### src/rtl/debug_link_pkg.sv
// Shared constants and types for the host debug link front-end.
// Command/reply byte values, link owner and arbiter state encodings.
package debug_link_pkg;

  localparam logic [7:0] CMD_LOAD_IMEM = 8'h1C;
  localparam logic [7:0] CMD_LOAD_DMEM = 8'h1D;
  localparam logic [7:0] CMD_EXEC      = 8'hE0;
  localparam logic [7:0] REPLY_ACK     = 8'hAC;
  localparam logic [7:0] REPLY_NAK     = 8'hEE;

  typedef enum logic [1:0] {
    OWN_NONE,
    OWN_LDR,
    OWN_EXE
  } owner_e;

  typedef enum logic [2:0] {
    S_IDLE,
    S_REPLY,
    S_WAIT_TX,
    S_GRANT_LDR,
    S_GRANT_EXE,
    S_RELEASE
  } state_e;

  // Which client a command byte hands the link to; OWN_NONE means unknown command.
  function automatic owner_e cmd_owner(input logic [7:0] cmd);
    owner_e own;
    case (cmd)
      CMD_LOAD_IMEM,
      CMD_LOAD_DMEM: own = OWN_LDR;
      CMD_EXEC:      own = OWN_EXE;
      default:       own = OWN_NONE;
    endcase
    return own;
  endfunction

  function automatic logic [7:0] cmd_reply(input logic [7:0] cmd);
    return (cmd_owner(cmd) == OWN_NONE) ? REPLY_NAK : REPLY_ACK;
  endfunction

endpackage

### src/rtl/host_command_arbiter.sv
// Decodes one host command byte, replies ACK/NAK, then hands the UART link to the loader
// or execution controller until its done pulse; RX gating and TX muxing follow the state.
module host_command_arbiter
  import debug_link_pkg::*;
(
  input  logic       clk_i,
  input  logic       rst_ni,
  input  logic [7:0] rx_data_i,
  input  logic       rx_ready_i,
  output logic [7:0] tx_data_o,
  output logic       tx_start_o,
  input  logic       tx_done_i,
  output logic       ldr_grant_o,
  output logic       ldr_target_o,
  output logic       ldr_rx_ready_o,
  input  logic [7:0] ldr_tx_data_i,
  input  logic       ldr_tx_start_i,
  input  logic       ldr_done_i,
  output logic       exe_grant_o,
  output logic       exe_rx_ready_o,
  input  logic [7:0] exe_tx_data_i,
  input  logic       exe_tx_start_i,
  input  logic       exe_done_i,
  output logic       busy_o
);

  state_e     state_q, state_d;
  logic [7:0] cmd_q;
  logic       target_q;
  owner_e     owner;

  always_ff @(posedge clk_i or negedge rst_ni) begin
    if (!rst_ni) begin
      state_q  <= S_IDLE;
      cmd_q    <= 8'h00;
      target_q <= 1'b0;
    end else begin
      state_q <= state_d;
      if (state_q == S_IDLE && rx_ready_i) begin
        cmd_q <= rx_data_i;
      end
      // Target is captured once on grant entry so it stays stable for the whole grant.
      if (state_q == S_WAIT_TX && tx_done_i && cmd_owner(cmd_q) == OWN_LDR) begin
        target_q <= (cmd_q == CMD_LOAD_DMEM);
      end
    end
  end

  always_comb begin
    state_d = state_q;
    owner   = OWN_NONE;
    case (state_q)
      S_IDLE: begin
        if (rx_ready_i) state_d = S_REPLY;
      end
      S_REPLY: begin
        state_d = S_WAIT_TX;
      end
      S_WAIT_TX: begin
        if (tx_done_i) begin
          case (cmd_owner(cmd_q))
            OWN_LDR: state_d = S_GRANT_LDR;
            OWN_EXE: state_d = S_GRANT_EXE;
            default: state_d = S_IDLE;
          endcase
        end
      end
      S_GRANT_LDR: begin
        owner = OWN_LDR;
        if (ldr_done_i) state_d = S_RELEASE;
      end
      S_GRANT_EXE: begin
        owner = OWN_EXE;
        if (exe_done_i) state_d = S_RELEASE;
      end
      S_RELEASE: begin
        state_d = S_IDLE;
      end
      default: begin
        state_d = S_IDLE;
      end
    endcase
  end

  // Output mux: reply byte while answering the host, owner's TX path while granted.
  always_comb begin
    tx_data_o      = 8'h00;
    tx_start_o     = 1'b0;
    ldr_rx_ready_o = 1'b0;
    exe_rx_ready_o = 1'b0;
    case (owner)
      OWN_LDR: begin
        tx_data_o      = ldr_tx_data_i;
        tx_start_o     = ldr_tx_start_i;
        ldr_rx_ready_o = rx_ready_i;
      end
      OWN_EXE: begin
        tx_data_o      = exe_tx_data_i;
        tx_start_o     = exe_tx_start_i;
        exe_rx_ready_o = rx_ready_i;
      end
      default: begin
        if (state_q == S_REPLY || state_q == S_WAIT_TX) begin
          tx_data_o = cmd_reply(cmd_q);
        end
        tx_start_o = (state_q == S_REPLY);
      end
    endcase
  end

  assign ldr_grant_o  = (owner == OWN_LDR);
  assign exe_grant_o  = (owner == OWN_EXE);
  assign ldr_target_o = target_q;
  assign busy_o       = (state_q != S_IDLE);

endmodule

### config.mk
export PLATFORM = ihp-sg13g2
export DESIGN_NAME = host_command_arbiter
export DESIGN_NICKNAME = d
export VERILOG_FILES = /design/src/rtl/debug_link_pkg.sv /design/src/rtl/host_command_arbiter.sv
export SDC_FILE = /design/constraint.sdc
export NUM_CORES = 1
export LEC_CHECK = 0
export BUFFER_PORTS_ARGS = -buffer_cell sg13g2_buf_2
export CORE_AREA = 17 17 80 83
export CTS_CLUSTER_DIAMETER = 120
export DETAILED_ROUTE_END_ITERATION = 16
export DIE_AREA = 0 0 97 100
export PLACE_DENSITY = 0.7
export SLEW_MARGIN = 20
export SYNTH_ARGS = -nofsm -noshare
export SYNTH_HDL_FRONTEND = slang
export SYNTH_SLANG_ARGS = --single-unit
export TNS_END_PERCENT = 50
### constraint.sdc
create_clock -name clk_i -period 0.9 [get_ports clk_i]
set_input_delay 0.045 -clock clk_i [delete_from_list [all_inputs] [get_ports clk_i]]
set_output_delay 0.045 -clock clk_i [all_outputs]
set_load 0.01 [all_outputs]
==> impl_results.rst <==
.. list-table::
   :header-rows: 1

   * - Metric
     - Value
   * - Insertion delay of the later-clocked pin in the worst-skew pair
     - 170 ps
   * - Outcome
     - finished, violations left
   * - Synthesized instance count
     - 92
   * - Peak supply drop
     - 0.00765 V
   * - Vias in the first global route
     - 859
   * - Share of the yosys chip area belonging to registers
     - 0.409
   * - Final cell utilization of the core
     - 0.561
   * - CTS tree
     - done
   * - Final worst path period need
     - 968 ps
   * - Maximum number of pins on one net before global-route repair
     - 9
   * - Total Nets Final
     - 195
   * - Core area
     - 0.00377 mm^2
   * - Static power due to leakage
     - 0.117 uW
   * - Post-synthesis instance area
     - 0.00144 mm^2
   * - Violations in the final reports
     - negative setup slack
   * - Actual transition at the worst max-transition pin
     - 182 ps
   * - Detailed-router iteration count before antenna repair
     - 4
   * - Required time at the endpoint of the critical path
     - 850 ps
   * - Average wire per standard cell
     - 23.0 um
   * - GR Util All Layers
     - 0.0516
   * - Setup Crit Path Kind
     - reg -> out
   * - Floorplan row count
     - 16
   * - CTS Root Cell
     - buf_2
   * - Total nets after synthesis
     - 124
   * - Initial Util
     - 0.381
   * - Final cell count without fillers
     - 161
   * - Antenna violations before repair
     - 0
   * - Area added between synthesis and finish
     - 47.2%
   * - Count of final max-slew check failures
     - 0
   * - Clock slew at the register clock pins of the worst setup and hold paths
     - 70 ps
   * - Total power
     - 3060 uW
   * - DIE WIDTH
     - 97 um
   * - Number of different library cells in the post-synthesis netlist
     - 24
   * - Unrepaired setup endpoints after global routing
     - true
   * - Number of instances in the placed design
     - 145
   * - Clock net sink count
     - 12
   * - Filler cell count in the final layout
     - 225
   * - Synth warnings
     - 1
   * - Htree depth
     - 1
   * - Wire length of the first global-routing pass
     - 5490 um
   * - Final hold slack
     - 60.0 ps
   * - Compound-Gate Fraction of Synth Area
     - 0.114
   * - Clk_skew
     - 4.29 ps
   * - Share of layout cells above drive strength 1
     - 0.503
   * - Multiplexer share of the synthesized area
     - 0.128
   * - Type of element capturing the critical path
     - output pin
   * - IO buf count
     - 46
   * - Total of hold buffers inserted after clock tree synthesis
     - 0
   * - Crit path setup slack, layout
     - -67.8 ps
   * - Pins over their fanout limit
     - 0
   * - Most frequent standard cell in the layout excluding fill and tap cells
     - buf_2
   * - Worst setup SP type
     - register
   * - Final-report hold violation count
     - 0
   * - Arrival time reported for the critical path endpoint
     - 920 ps
   * - Clk buf depth
     - 2
   * - DP Wirelength
     - 3000 um
   * - Weighted congestion reported at the end of routability-driven placement
     - 0.474
   * - Main combinational cell family by area after synthesis
     - simple AND/OR/NAND/NOR gates
   * - Full die area
     - 0.00970 mm^2
   * - Routed via count divided by cell count
     - 5.32
   * - Areal power density over the cells
     - 1440 mW/mm^2
   * - Number of placed I/O pins
     - 47
   * - XOR/XNOR Fraction of Synth Area
     - 0.0101
   * - Post-synthesis share of cell area spent on and, or, nand and nor gates
     - 0.264
   * - Count of antenna-violating nets left after detailed routing
     - 0
   * - Mean cell area of the mapped netlist
     - 15.6 um^2
   * - Detailed router's first-iteration violation count
     - 118
   * - Number of synthesized register bits
     - 12
   * - Via count
     - 856
   * - Leading cell types in the layout, fill and taps excluded
     - buf_2 (55), buf_1 (13), o21ai_1 (10)
   * - Wire length on Metal4
     - 63 um
   * - Critical Path Fanout Max
     - 2
   * - Final antenna diode count
     - 0
   * - Max-cap violations
     - 0
   * - Internal reg-to-reg setup slack
     - -20 ps
   * - Final setup violation count
     - 11
   * - Total wire length
     - 3700 um
   * - Kind of path behind the tightest hold check
     - in -> reg
   * - Remaining routing DRC violations
     - 0
   * - Maximum operating frequency
     - 1030 MHz
   * - CTS buffer count
     - 3
   * - GRT overflow
     - 0
   * - Wire length on Metal2
     - 2250 um
   * - Floorplan die height
     - 100 um
   * - Tcrit/Tclk final
     - 1.08
   * - Max-slew headroom
     - 0.928
   * - Tap cells
     - 0
   * - Metal3 wire length
     - 1380 um
## critical path: stages (launching register included)
cell and delay [ps]:
dfrbpq_1 210, buf_1 90, and2_1 90, nand4_1 120
nand3_1 90, nand2_1 60, buf_2 90
## stage by stage
stage	TNS, ps	instance area (um^2)	setup slack (ps)
6_report	-333	2120	-67.8
5_1_grt	-983	2120	-129
4_1_cts	-302	2000	-62.8
3_5_place_dp	0	1870	2.17
3_3_place_gp	0	1870	44.8
2_1_floorplan	0	1440	13.9
## cell usage after synthesis
master / n / area (um^2)
nand2_1: 10 / 72.6
dfrbpq_1: 12 / 588
nor2b_2: 1 / 12.7
nor3_2: 2 / 32.7
inv_1: 4 / 21.8
buf_2: 2 / 18.1
mux2_2: 1 / 20.0
mux2_1: 9 / 163
or2_1: 2 / 18.1
nand2b_1: 2 / 18.1
and2_1: 7 / 63.5
buf_8: 2 / 47.2
a21oi_1: 2 / 18.1
buf_4: 1 / 14.5
nor2b_1: 6 / 54.4
a22oi_1: 5 / 54.2
buf_1: 1 / 7.26
nand3_1: 2 / 18.1
nor2_1: 6 / 43.5
xnor2_1: 1 / 14.5
nor2_2: 1 / 10.9
o21ai_1: 10 / 90.7
nand4_1: 2 / 21.8
nand3b_1: 1 / 12.7
## sequential cells by signal (all words and copies together), names as in the netlist
name          flops
state_q           3
cmd_q             8
ldr_target_o      1
## logic make-up after synthesis
family	after synthesis
mux	10
compound gates	17
buf+inv	10
simple gates	42
xor+xnor	1
flops	12
## final timing paths
| check | start | to | cells after the start |
|---|---|---|---|
| worst max-delay path | cmd_q[7] | tx_data_o[1] | 6 |
| worst min-delay path | rx_data_i[7] | cmd_q[7] | 2 |
| worst max register to register | cmd_q[7] | state_q[2] | 7 |
| worst min register to register | ldr_target_o | ldr_target_o | 1 |
| max in group asynchronous | rst_ni | ldr_target_o | 2 |
| min in group asynchronous | rst_ni | cmd_q[5] | 1 |
## repair_timing
item	CTS	global route
setup buffers	8	7
setup endpoints to repair	15	23
cloned	0	0
gates resized for setup	14	17
pin swaps	9	11
## per-layer routing
| metal | share of wire | GRT usage |
|---|---|---|
| Metal2 | 0.61 | 0.151 |
| Metal4 | 0.017 | 0 |
| Metal3 | 0.37 | 0.0680 |
| Metal5 | 0 | 0 |
## power by group
part	total, uW	internal (uW)	switching, uW
Combinational	1690	938	748
Clock	172	66.8	105
Sequential	1200	1090	112
Total	3060	2090	965
## cell type report
cell class | instances | area (um^2) | area share
sequential | 12 | 599 | 0.283
multi-input combinational | 70 | 762 | 0.360
clock buffer | 3 | 27.2 | 0.0129
timing repair buffer | 72 | 704 | 0.333
inverter | 4 | 23.6 | 0.0111
Power figures use the tool's default switching activity.
